--- src/rtl/crc_serial_scheduler.sv ---
// Round-robin scheduler sharing one serial CRC engine among NUM_REQ byte requesters.
// Bytes are shifted out LSB-first, the CRC is shifted back in, and the engine is cleared after every operation.
`timescale 1ns/1ps
module crc_serial_scheduler #(
  parameter int unsigned NUM_REQ    = 4,
  parameter int unsigned ID_WIDTH   = 2,
  parameter int unsigned DATA_WIDTH = 8,
  parameter int unsigned CRC_WIDTH  = 8,
  parameter int unsigned TIMEOUT    = 16,
  parameter int unsigned CLR_CYCLES = 2
) (
  input  logic                          CLK,
  input  logic                          RST,
  input  logic [NUM_REQ-1:0]            REQ,
  input  logic [NUM_REQ*DATA_WIDTH-1:0] REQ_DATA,
  output logic [NUM_REQ-1:0]            GNT,
  output logic                          BUSY,
  output logic                          DONE,
  output logic [ID_WIDTH-1:0]           DONE_ID,
  output logic [CRC_WIDTH-1:0]          CRC_OUT,
  output logic                          ERR,
  output logic                          ENG_DATA,
  output logic                          ENG_ACTIVE,
  output logic                          ENG_RST_N,
  input  logic                          ENG_CRC,
  input  logic                          ENG_VALID
);

  localparam int unsigned CNT_A   = (TIMEOUT > DATA_WIDTH) ? TIMEOUT : DATA_WIDTH;
  localparam int unsigned CNT_B   = (CRC_WIDTH > CLR_CYCLES) ? CRC_WIDTH : CLR_CYCLES;
  localparam int unsigned CNT_MAX = (CNT_A > CNT_B) ? CNT_A : CNT_B;
  localparam int unsigned CNT_W   = $clog2(CNT_MAX + 1);

  typedef enum logic [2:0] {
    S_CLEAR,
    S_IDLE,
    S_SHIFT,
    S_WAIT_V,
    S_COLLECT,
    S_RESP
  } state_t;

  state_t                 r_state, w_state_n;
  logic [CNT_W-1:0]       r_cnt, w_cnt_n;
  logic [ID_WIDTH-1:0]    r_ptr, w_ptr_n;
  logic [ID_WIDTH-1:0]    r_id, w_id_n;
  logic [DATA_WIDTH-1:0]  r_byte, w_byte_n;
  logic [CRC_WIDTH-2:0]   r_crc_sh, w_crc_sh_n;
  logic [NUM_REQ-1:0]     r_gnt, w_gnt_n;
  logic                   r_busy, w_busy_n;
  logic                   r_done, w_done_n;
  logic                   r_err, w_err_n;
  logic                   r_eng_data, w_eng_data_n;
  logic                   r_eng_active, w_eng_active_n;
  logic                   r_eng_rst_n, w_eng_rst_n_n;
  logic [CRC_WIDTH-1:0]   r_crc_out, w_crc_out_n;
  logic [ID_WIDTH-1:0]    r_done_id, w_done_id_n;

  logic                   w_any;
  logic [ID_WIDTH-1:0]    w_sel;
  logic [NUM_REQ-1:0]     w_sel_oh;
  logic [DATA_WIDTH-1:0]  w_sel_byte;

  // Rotating priority: indices above the pointer first, then wrap to 0..ptr.
  always_comb begin
    w_any      = 1'b0;
    w_sel      = '0;
    w_sel_oh   = '0;
    w_sel_byte = '0;
    for (int unsigned i = 0; i < NUM_REQ; i++) begin
      if (!w_any && REQ[i] && (i > 32'(r_ptr))) begin
        w_any = 1'b1;
        w_sel = ID_WIDTH'(i);
      end
    end
    for (int unsigned i = 0; i < NUM_REQ; i++) begin
      if (!w_any && REQ[i] && (i <= 32'(r_ptr))) begin
        w_any = 1'b1;
        w_sel = ID_WIDTH'(i);
      end
    end
    for (int unsigned i = 0; i < NUM_REQ; i++) begin
      if (w_any && (ID_WIDTH'(i) == w_sel)) begin
        w_sel_oh[i] = 1'b1;
        w_sel_byte  = REQ_DATA[i*DATA_WIDTH +: DATA_WIDTH];
      end
    end
  end

  // Outputs are computed one cycle ahead so every port comes straight from a flop.
  always_comb begin
    w_state_n      = r_state;
    w_cnt_n        = r_cnt;
    w_ptr_n        = r_ptr;
    w_id_n         = r_id;
    w_byte_n       = r_byte;
    w_crc_sh_n     = r_crc_sh;
    w_gnt_n        = '0;
    w_done_n       = 1'b0;
    w_err_n        = 1'b0;
    w_eng_data_n   = 1'b0;
    w_eng_active_n = 1'b0;
    w_eng_rst_n_n  = 1'b1;
    w_crc_out_n    = r_crc_out;
    w_done_id_n    = r_done_id;
    case (r_state)
      S_CLEAR: begin
        if (r_cnt == CNT_W'(CLR_CYCLES - 1)) begin
          w_state_n = S_IDLE;
          w_cnt_n   = '0;
        end else begin
          w_eng_rst_n_n = 1'b0;
          w_cnt_n       = r_cnt + CNT_W'(1);
        end
      end
      S_IDLE: begin
        if (w_any) begin
          w_gnt_n        = w_sel_oh;
          w_id_n         = w_sel;
          w_ptr_n        = w_sel;
          w_eng_data_n   = w_sel_byte[0];
          w_byte_n       = w_sel_byte >> 1;
          w_eng_active_n = 1'b1;
          w_cnt_n        = '0;
          w_state_n      = S_SHIFT;
        end
      end
      S_SHIFT: begin
        if (r_cnt == CNT_W'(DATA_WIDTH - 1)) begin
          w_cnt_n   = '0;
          w_state_n = S_WAIT_V;
        end else begin
          w_eng_active_n = 1'b1;
          w_eng_data_n   = r_byte[0];
          w_byte_n       = r_byte >> 1;
          w_cnt_n        = r_cnt + CNT_W'(1);
        end
      end
      S_WAIT_V: begin
        if (ENG_VALID) begin
          w_crc_sh_n = {ENG_CRC, r_crc_sh[CRC_WIDTH-2:1]};
          w_cnt_n    = CNT_W'(1);
          w_state_n  = S_COLLECT;
        end else if (r_cnt == CNT_W'(TIMEOUT - 1)) begin
          w_err_n       = 1'b1;
          w_eng_rst_n_n = 1'b0;
          w_cnt_n       = '0;
          w_state_n     = S_CLEAR;
        end else begin
          w_cnt_n = r_cnt + CNT_W'(1);
        end
      end
      S_COLLECT: begin
        if (!ENG_VALID) begin
          w_err_n       = 1'b1;
          w_eng_rst_n_n = 1'b0;
          w_cnt_n       = '0;
          w_state_n     = S_CLEAR;
        end else if (r_cnt == CNT_W'(CRC_WIDTH - 1)) begin
          w_crc_out_n = {ENG_CRC, r_crc_sh};
          w_done_id_n = r_id;
          w_done_n    = 1'b1;
          w_state_n   = S_RESP;
        end else begin
          w_crc_sh_n = {ENG_CRC, r_crc_sh[CRC_WIDTH-2:1]};
          w_cnt_n    = r_cnt + CNT_W'(1);
        end
      end
      S_RESP: begin
        w_eng_rst_n_n = 1'b0;
        w_cnt_n       = '0;
        w_state_n     = S_CLEAR;
      end
      default: begin
        w_eng_rst_n_n = 1'b0;
        w_cnt_n       = '0;
        w_state_n     = S_CLEAR;
      end
    endcase
    w_busy_n = (w_state_n != S_IDLE);
  end

  always_ff @(posedge CLK) begin
    if (RST) begin
      r_state      <= S_CLEAR;
      r_cnt        <= '0;
      r_ptr        <= ID_WIDTH'(NUM_REQ - 1);
      r_id         <= '0;
      r_byte       <= '0;
      r_crc_sh     <= '0;
      r_gnt        <= '0;
      r_busy       <= 1'b1;
      r_done       <= 1'b0;
      r_err        <= 1'b0;
      r_eng_data   <= 1'b0;
      r_eng_active <= 1'b0;
      r_eng_rst_n  <= 1'b0;
      r_crc_out    <= '0;
      r_done_id    <= '0;
    end else begin
      r_state      <= w_state_n;
      r_cnt        <= w_cnt_n;
      r_ptr        <= w_ptr_n;
      r_id         <= w_id_n;
      r_byte       <= w_byte_n;
      r_crc_sh     <= w_crc_sh_n;
      r_gnt        <= w_gnt_n;
      r_busy       <= w_busy_n;
      r_done       <= w_done_n;
      r_err        <= w_err_n;
      r_eng_data   <= w_eng_data_n;
      r_eng_active <= w_eng_active_n;
      r_eng_rst_n  <= w_eng_rst_n_n;
      r_crc_out    <= w_crc_out_n;
      r_done_id    <= w_done_id_n;
    end
  end

  assign GNT        = r_gnt;
  assign BUSY       = r_busy;
  assign DONE       = r_done;
  assign DONE_ID    = r_done_id;
  assign CRC_OUT    = r_crc_out;
  assign ERR        = r_err;
  assign ENG_DATA   = r_eng_data;
  assign ENG_ACTIVE = r_eng_active;
  assign ENG_RST_N  = r_eng_rst_n;

endmodule

--- config.mk ---
export PLATFORM = asap7
export DESIGN_NAME = crc_serial_scheduler
export DESIGN_NICKNAME = d
export VERILOG_FILES = /design/src/rtl/crc_serial_scheduler.sv
export SDC_FILE = /design/constraint.sdc
export NUM_CORES = 1
export LEC_CHECK = 0
export ABC_CLOCK_PERIOD_IN_PS = 665
export BUFFER_PORTS_ARGS = -buffer_cell BUFx2_ASAP7_75t_R
export CAP_MARGIN = 20
export CORE_AREA = 1.2 1.2 13.2 9.8
export CORNER = TC
export DETAILED_ROUTE_END_ITERATION = 10
export DIE_AREA = 0 0 14.4 11
export REMOVE_ABC_BUFFERS = 1
export SLEW_MARGIN = 0
export SYNTH_ARGS = -nofsm -noshare
export SYNTH_HDL_FRONTEND = slang
export SYNTH_SLANG_ARGS = --single-unit
export TNS_END_PERCENT = 5
--- constraint.sdc ---
# times in ps, capacitances in fF
create_clock -name CLK -period 665 [get_ports CLK]
set_input_delay 66.5 -clock CLK [delete_from_list [all_inputs] [get_ports CLK]]
set_output_delay 66.5 -clock CLK [all_outputs]
set_load 2 [all_outputs]
Word-level counts from Yosys, hierarchy flattened
Cells that the tools add are included.
W data, S select, Z words.
{"block": "word_totals", "memories": 0, "latch_bits": 0, "reg_bits": 47, "input_bits": 40, "word_cells": 138, "mem_bits_rw": 0, "rom_bits": 0, "out_inout_bits": 20}
{"block": "op_classes", "n_eq_ne": 17, "mul": 0, "n_addsub": 1, "n_reduce_logical": 34, "shift": 0, "mux": 61, "div": 0, "n_lt_le_gt_ge": 6, "bitwise": 4}
{"cell": "$mux W8", "count": 6}
{"cell": "$mux W5", "count": 7}
{"cell": "$pmux W5 S5", "count": 1}
{"cell": "$mux W1", "count": 24}
{"cell": "$mux W3", "count": 7}
{"cell": "$mux W7", "count": 3}
{"cell": "$logic_and A1 B1 Y1", "count": 16}
{"cell": "$pmux W8 S2", "count": 1}
{"cell": "$pmux W3 S5", "count": 1}
{"cell": "$pmux W7 S2", "count": 1}
{"cell": "$mux W2", "count": 6}
{"cell": "$ne A2 B2 Y1 const B", "count": 5}
{"cell": "$eq A3 B2 Y1 const B", "count": 2}
{"cell": "$logic_not A1 Y1", "count": 6}
{"cell": "$pmux W1 S2", "count": 3}
{"cell": "$reduce_and A3 Y1", "count": 2}
{"cell": "$reduce_or A3 Y1", "count": 2}
{"cell": "$add A5 B1 Y5 const B", "count": 1}
{"cell": "$eq A5 B1 Y1 const B", "count": 1}
{"cell": "$eq A5 B3 Y1 const B", "count": 1}
{"cell": "$eq A5 B4 Y1 const B", "count": 1}
{"cell": "$eq A2 B2 Y1 const A", "count": 2}
{"cell": "$gt A2 B2 Y1 const A", "count": 2}
{"cell": "$le A2 B2 Y1 const A", "count": 2}
{"cell": "15 further kinds", "count": 20}

Depth between registers and ports, before layout
Gate-level depths: netlist (run 1).
{"block": "depth", "word_depth": 34, "depth_mapped": 7, "depth_no_buf": 5}

Worst setup path after synthesis (run 1)
OpenSTA, ideal clock, no wires.
{"block": "synth_path", "path_type": "input -> register", "start": "input port REQ[0]", "end": "register r_busy, in the netlist BUSY", "path_stages": 6, "n_path_buf": 1, "arrival_time_ps": 291.0, "slack_ps": 367.0, "cell_sequence": "BUFx6f > OR4x1 > OR4x2 > OA211x2 > AO21x1 > OR4x2"}
{"block": "synth_via", "elab_chain_cells": 17}
{"element": "start: declaration", "line": "14", "text": "input logic [NUM_REQ-1:0] REQ,"}
{"element": "$logic_and A1 B1 Y1 (*)", "line": "77", "text": "if (!w_any && REQ[i] && (i <= 32'(r_ptr))) begin"}
{"element": "$mux W1 (*)", "line": "77"}
{"element": "$logic_not A1 Y1", "line": "77"}
{"element": "$logic_and A1 B1 Y1 (2 in a row)", "line": "77"}
{"element": "$mux W1 (*)", "line": "77"}
{"element": "$logic_not A1 Y1", "line": "77"}
{"element": "$logic_and A1 B1 Y1 (2 in a row)", "line": "77"}
{"element": "$mux W1 (*)", "line": "77"}
{"element": "$logic_not A1 Y1", "line": "77"}
{"element": "$logic_and A1 B1 Y1 (2 in a row)", "line": "77"}
{"element": "$mux W1 (*)", "line": "77"}
{"element": "$mux W3 (*)", "line": "117", "text": "if (w_any) begin"}
{"element": "$pmux W3 S5 (*)", "line": "106", "text": "case (r_state)"}
{"element": "$ne A3 B1 Y1 (*)", "line": "180", "text": "w_busy_n = (w_state_n != S_IDLE);"}
{"element": "end signal: assignment", "line": "208", "text": "r_busy <= w_busy_n;"}
{"element": "end: declaration", "line": "50", "text": "logic r_busy, w_busy_n;"}
Mark *: on every way between the ends. The rest lies on a longest branch, timed or not.
A chain may end at the register's enable or synchronous reset.

Worst setup path in the final report (run 1)
{"block": "layout_path", "start": "register r_state[1]", "end": "register r_cnt[2]"}
{"block": "layout_via", "elab_chain_cells": 3, "elab_cells_between_ends": 9}
{"element": "start: declaration", "line": "43", "text": "state_t r_state, w_state_n;"}
{"element": "start signal: assignment", "line": "201", "text": "r_state <= w_state_n;"}
{"element": "$eq A3 B3 Y1 or $eq A3 B1 Y1 (tied branches)", "line": "106"}
{"element": "$ne A3 B3 Y1 (no source line) or $ne A2 B2 Y1 (tied branches)"}
{"element": "$reduce_and A2 Y1 (no source line)"}
{"element": "end signal: assignment", "line": "202", "text": "r_cnt <= w_cnt_n;"}
{"element": "end: declaration", "line": "44", "text": "logic [CNT_W-1:0] r_cnt, w_cnt_n;"}
Parallel ways exist; a longest one is shown, timed or not.

==> results.json, run 1 <==
{
  "netlist-cell-type-count": 37,
  "drtAntennaViolNets": 0,
  "post-route-period-util": 0.526,
  "io_pins": 60,
  "worstPathMaxFanout": 21,
  "clk_latency_ps": 59,
  "start_util": 0.392,
  "worst_setup_path_end_kind": "flop",
  "arrival_ps": 403,
  "htree_levels": 2,
  "finalHoldViolations": 0,
  "die_w_microns": 14.4,
  "rsz0062_at_grt": "no",
  "vias": 2931,
  "fin_area_sq_um": 44.8,
  "postSynthCellCount": 312,
  "crit_type": "flop to flop",
  "cts_sinks": 46,
  "die_y_microns": 11,
  "fin_crit_ps": 350,
  "yosysTopAreaCell": "DFFHQNx1",
  "grt_pass1_vias": 2695,
  "core.rowCount": 31,
  "place_area_sq_um": 43.1,
  "drc": 0,
  "final_common_cell": "BUFx2",
  "cp_data_required_time_ps": 718,
  "cts_tree": "done",
  "vias_per_cell": 7.01,
  "syn_area_per_cell_sq_um": 0.126,
  "dr.pass1.iters": 4,
  "slew_viol_final": 0,
  "ctsHoldBuffers": 0,
  "yosys.area.top_type_share": 0.342,
  "setup_violations": 0,
  "portBuffers": 59,
  "cts_buffer_depth": 2,
  "ys_ff_latch": 46,
  "drive_gt1_frac": 0.433,
  "layout_common_cells": "BUFx2 (59), INVx1 (49), DFFHQNx1 (46), OA211x2 (37), NAND2x1 (22)",
  "place.gp.congestion": 0.571,
  "tightest_slew_ps": 177,
  "avgRoutedWirePerCell_microns": 1.87,
  "core_sq_um": 99.9,
  "grt_first_pass_wirelength_microns": 1250,
  "peakVddDrop_mv": 1.53,
  "hold_class": "input pin to flop",
  "yosysSeqAreaShare": 0.342,
  "drv_cap": 0,
  "slew_headroom": 0.448,
  "final.setup.tns_ps": 0,
  "cts_setup_buffers": 0,
  "drt_wl_total_microns": 780,
  "p_per_area_mw_per_mm2": 4760,
  "antennaDiodeCount": 0,
  "grt_usage": 0.0597,
  "fin_nets": 395,
  "die_area_sq_um": 158,
  "overflow": 0,
  "area_growth_pct": 14.2,
  "synth_area_leaders": "DFFHQNx1 (34%), OA211x2 (11%), INVx1 (5.5%)",
  "cts_resized": 0,
  "netlist_area_sq_um": 39.2,
  "startpoint_type": "flop",
  "skew_ps": 4.21,
  "status": "finished clean",
  "grt_max_degree": 32,
  "place_hpwl_microns": 592,
  "first_iter_violations": 115,
  "root_buffer": "BUFx4",
  "cts_inserted_buffers": 5,
  "p_leak_uw": 0.0408,
  "max_freq_ghz": 2.86,
  "clk_pin_slew_worst_paths_ps": 30,
  "ys_warn_count": 1
}
## state kept, by name, indices dropped and copies added, names as in the netlist
| signal | count |
|---|---|
| DONE_ID | 2 |
| r_crc_sh | 7 |
| ERR | 1 |
| GNT | 4 |
| r_id | 2 |
| r_state | 3 |
| r_byte | 7 |
| BUSY | 1 |
| r_cnt | 5 |
| r_ptr | 2 |
| DONE | 1 |
| ENG_DATA | 1 |
| ENG_ACTIVE | 1 |
| CRC_OUT | 8 |
| ENG_RST_N | 1 |
## path summary, 6_finish.rpt
check | from | endpoint | cells after the start | slack (ps)
max | r_state[1] | r_cnt[2] | 5 | 315
min | ENG_VALID | ERR | 2 | 29
max reg2reg | r_state[1] | r_cnt[2] | 5 | 315
min reg2reg | r_cnt[3] | r_cnt[3] | 1 | 65
## report_power, final
part           switching (uW)  internal [uW]
combinational            21.2           22.3
sequential               6.20           88.9
clock                    29.7           44.6
## routing by layer
metal  vias up  routed length [microns]  global-route usage
M1        1184                        -                   -
M2        1545                      361               0.155
M3         157                      305              0.0955
M4          45                       60              0.0156
M5           0                       52              0.0291
M6           0                        0                   0
M7           -                        0                   0
## worst max-delay path: stages, from the launching register on
cell	delay (ps)
DFFHQNx1	109
AND3x1	44
AND4x1	100
OR5x1	50
AO32x1	28
AOI21x1	10
## through the flow
step	std cells	setup WS [ps]	power (uW)	hold WS (ps)	utilization
final	418	315	213	29.1	0.448
after global routing	418	300	219	28.2	0.448
after CTS	418	316	214	27.5	0.448
after detailed placement	410	306	142	65.1	0.431
after global placement	410	310	142	66.1	0.431
after floorplan	289	352	131	60.2	-
## synth_stat cells
master and number:
INVx1 49, DFFHQNx1 46, OA211x2 37, NAND2x1 22, AND2x2 19, AO21x1 16
BUFx2 13, NOR2x1 11, OA21x2 11, OR3x1 10, AND3x1 8, AO221x1 8
BUFx6f 6, AOI21x1 5, AOI221x1 5, OR2x2 5, AOI211x1 4, OR4x1 4
OR4x2 4, AO32x1 3, NOR3x1 3, OAI21x1 3, AND4x2 2, AO222x2 2
BUFx3 2, BUFx4f 2, OA22x2 2, AND4x1 1, AND5x1 1, AO211x2 1
AO31x2 1, AOI22x1 1, NAND3x1 1, OA31x2 1, OR2x4 1, OR5x1 1
XNOR2x2 1
## logic make-up after synthesis
| logic type | Yosys count | share of synthesized area |
|---|---|---|
| simple gates | 93 | 0.224 |
| buf+inv | 72 | 0.112 |
| flops | 46 | 0.342 |
| xor+xnor | 1 | 0.00409 |
| compound gates | 100 | 0.318 |
## cell type report
class                           instances  area, sq um
Tap cell                               62         1.81
Clock inverter                          1        0.321
Inverter                               49         2.14
Timing Repair Buffer                   59         4.30
Fill cell                             483         55.1
Multi-Input combinational cell        194         21.4
Sequential cell                        46         13.4
Clock buffer                            7         1.39
Power figures use the tool's default switching activity.
==> run 2: changes to the inputs <==
Settings changed: ABC_AREA from default to 1, ABC_CLOCK_PERIOD_IN_PS 665 to 330, CORE_AREA 1.2 1.2 13.2 9.8 to 1.2 1.2 13.1 9.8, DIE_AREA 0 0 14.4 11 to 0 0 14.3 11.
Clock period 665 ps to 330 ps, I/O delays scaled along.
==> run 2 against run 1 <==
Effect of this change:
- critical path depth rose by 5
- fmax rose by 10%
- utilization rose by 1.5 points
- first-iteration DRC count fell by 28%
- register-to-register slack got worse by 300 ps
- largest cell class unchanged
- area after synthesis fell by 1.0%
- final cell count rose by 7.7%
- worst setup slack got worse by 300 ps
- final area rose by 2.3%
==> results.json, run 2 <==
{
  "place.gp.congestion": 0.553,
  "drc": 0,
  "synth_most_common_cell": "INVx1",
  "netlist-cell-type-count": 29,
  "highest_layer": "M5",
  "status": "finished clean",
  "synth_area_leaders": "DFFHQNx1 (35%), NAND2x1 (9.0%), AOI21x1 (8.4%)",
  "drt_wl_total_microns": 771,
  "clk_pin_slew_worst_paths_ps": 28,
  "syn_area_per_cell_sq_um": 0.120,
  "antennaDiodeCount": 0,
  "portBuffers": 59,
  "routed-wl-m4_microns": 62,
  "ys_warn_count": 1,
  "avgRoutedWirePerCell_microns": 1.71,
  "rsz0062_at_grt": "no",
  "grt_first_pass_wirelength_microns": 1250,
  "combPwrFrac": 0.327,
  "worst_setup_path_end_kind": "flop",
  "skew_ps": 4.09,
  "tightest_slew_ps": 174,
  "final_common_cell": "BUFx2",
  "hold_class": "input pin to flop",
  "cts_inserted_buffers": 5,
  "drive_gt1_frac": 0.353,
  "grt_pass1_vias": 2670,
  "arrival_ps": 376,
  "reg2reg_from": "r_ptr[1]",
  "place_hpwl_microns": 606,
  "instances_no_fill": 450,
  "root_buffer": "BUFx4",
  "vias": 2841,
  "drv_cap": 0,
  "switching_share": 0.346,
  "yosysTopAreaCell": "DFFHQNx1",
  "peakVddDrop_mv": 2.21,
  "reg2reg_depth": 10,
  "synthArstFlopShare": 0,
  "hold_path_depth": 4,
  "fin_ws_ps": 13.5,
  "cts_tree": "done",
  "post-route-period-util": 0.959,
  "yosys.area.top_type_share": 0.346,
  "slew_headroom": 0.455,
  "crit_type": "flop to flop",
  "start_util": 0.392,
  "reg2reg_setup_slack_ps": 14,
  "io_pins": 60,
  "fin_crit_ps": 316,
  "core_sq_um": 99.0,
  "hold_start": "REQ_DATA[29]",
  "htree_levels": 2,
  "max_freq_ghz": 3.16,
  "yosysSeqAreaShare": 0.346,
  "drtAntennaViolNets": 0,
  "cts_sinks": 46,
  "cp_data_required_time_ps": 389,
  "die_area_sq_um": 157,
  "vias_per_cell": 6.31,
  "wl_m2_microns": 342,
  "finalHoldViolations": 0,
  "die_y_microns": 11,
  "place_ws_ps": 9.85,
  "largest_reg_flops": 8,
  "power_frac_clock": 0.233,
  "die_w_microns": 14.3,
  "grt_max_degree": 27,
  "fin_nets": 427,
  "layout_common_cells": "BUFx2 (61), INVx1 (56), DFFHQNx1 (45), NAND2x1 (38), AOI21x1 (28)",
  "setup_violations": 0,
  "cts_buffer_depth": 2,
  "worstPathMaxFanout": 13,
  "dr.pass1.iters": 4,
  "p_int_uw": 286,
  "ys.flop_type": "DFFHQNx1",
  "netlist_area_sq_um": 38.8,
  "p_per_area_mw_per_mm2": 9540,
  "worstReg2RegEnd": "BUSY",
  "switchingPower_uw": 151,
  "slew_viol_final": 0,
  "clk_latency_ps": 59,
  "hold_end": "r_byte[4]",
  "grt_usage": 0.0610,
  "area_growth_pct": 18.2,
  "p_seq_frac": 0.440,
  "yosys-top-cells-count": "INVx1 (56), DFFHQNx1 (46), NAND2x1 (40)",
  "ys_ff_latch": 46,
  "first_iter_violations": 83,
  "placed_cells": 439,
  "overflow": 0,
  "postSynthCellCount": 322,
  "routed-wl-m3_microns": 326,
  "startpoint_type": "flop",
  "core.rowCount": 31,
  "p_leak_uw": 0.0419
}
## run 2: what timing repair did
item | CTS | global route
setup endpoints to repair | 0 | 8
hold buffers | 1 | 0
endpoints found under the hold margin | 1 | 0
resized for setup | 0 | 6
setup buffers | 0 | 2
## run 2: cell families after synthesis
logic type                count (synthesis)  share of synthesized area
AOI/OAI and AO/OA                        96                      0.275
xor gates and xnor gates                  3                     0.0124
buffers and inverters                    71                      0.100
DFF                                      46                      0.346
and+or+nand+nor                         106                      0.267
## run 2: per-layer routing
metal	vias up	global-route usage
M2	1485	0.150
M5	0	0.0215
M3	139	0.104
M7	-	0
M4	49	0.0240
M6	0	0
M1	1168	-
## run 2: worst max path at each step
stage | endpoint | slack, ps | startpoint
after floorplan | r_byte[0] | -6 | r_state[2]
after global placement | r_byte[5] | 14 | r_ptr[1]
after detailed placement | r_byte[5] | 10 | r_ptr[1]
after CTS | r_byte[5] | 8 | r_ptr[1]
after global routing | r_byte[5] | 3 | r_ptr[1]
final | BUSY | 14 | r_ptr[1]
## run 2: layout make-up
cell class                      count  area [sq um]
Multi-Input combinational cell    205          21.7
Tap cell                           62          1.81
Sequential cell                    46          13.4
Inverter                           59          2.64
Fill cell                         517          53.2
Timing Repair Buffer               70          5.34
Clock buffer                        7         0.787
Clock inverter                      1         0.102
## run 2: power groups by stage
| stage | Clock (uW) | Sequential, uW | Combinational [uW] |
|---|---|---|---|
| after floorplan | 0 | 198 | 111 |
| after global routing | 108 | 193 | 151 |
| after CTS | 103 | 192 | 141 |
| final | 102 | 192 | 143 |
| after detailed placement | 0 | 199 | 140 |
| after global placement | 0 | 199 | 140 |
## run 2: through the flow
step                      power [uW]  TNS [ps]  cell area [sq um]  hold slack [ps]  utilization
after floorplan                  309     -34.2               37.5             27.7            -
after global placement           339         0               44.4             52.9        0.449
after detailed placement         339         0               44.4             53.2        0.449
after CTS                        435         0               45.4             8.82        0.458
after global routing             452         0               45.8             7.55        0.463
final                            437         0               45.8             9.70        0.463
## run 2: worst max-delay path, stage by stage (launching register included)
cell	delay, ps
DFFHQNx2	83
OAI21x1	29
NAND2x2	21
NOR3x1	26
NAND2x2	22
NOR2x2	22
NOR2x2	18
BUFx4f	31
OR3x1	36
NOR2x1	18
NAND2x2	9
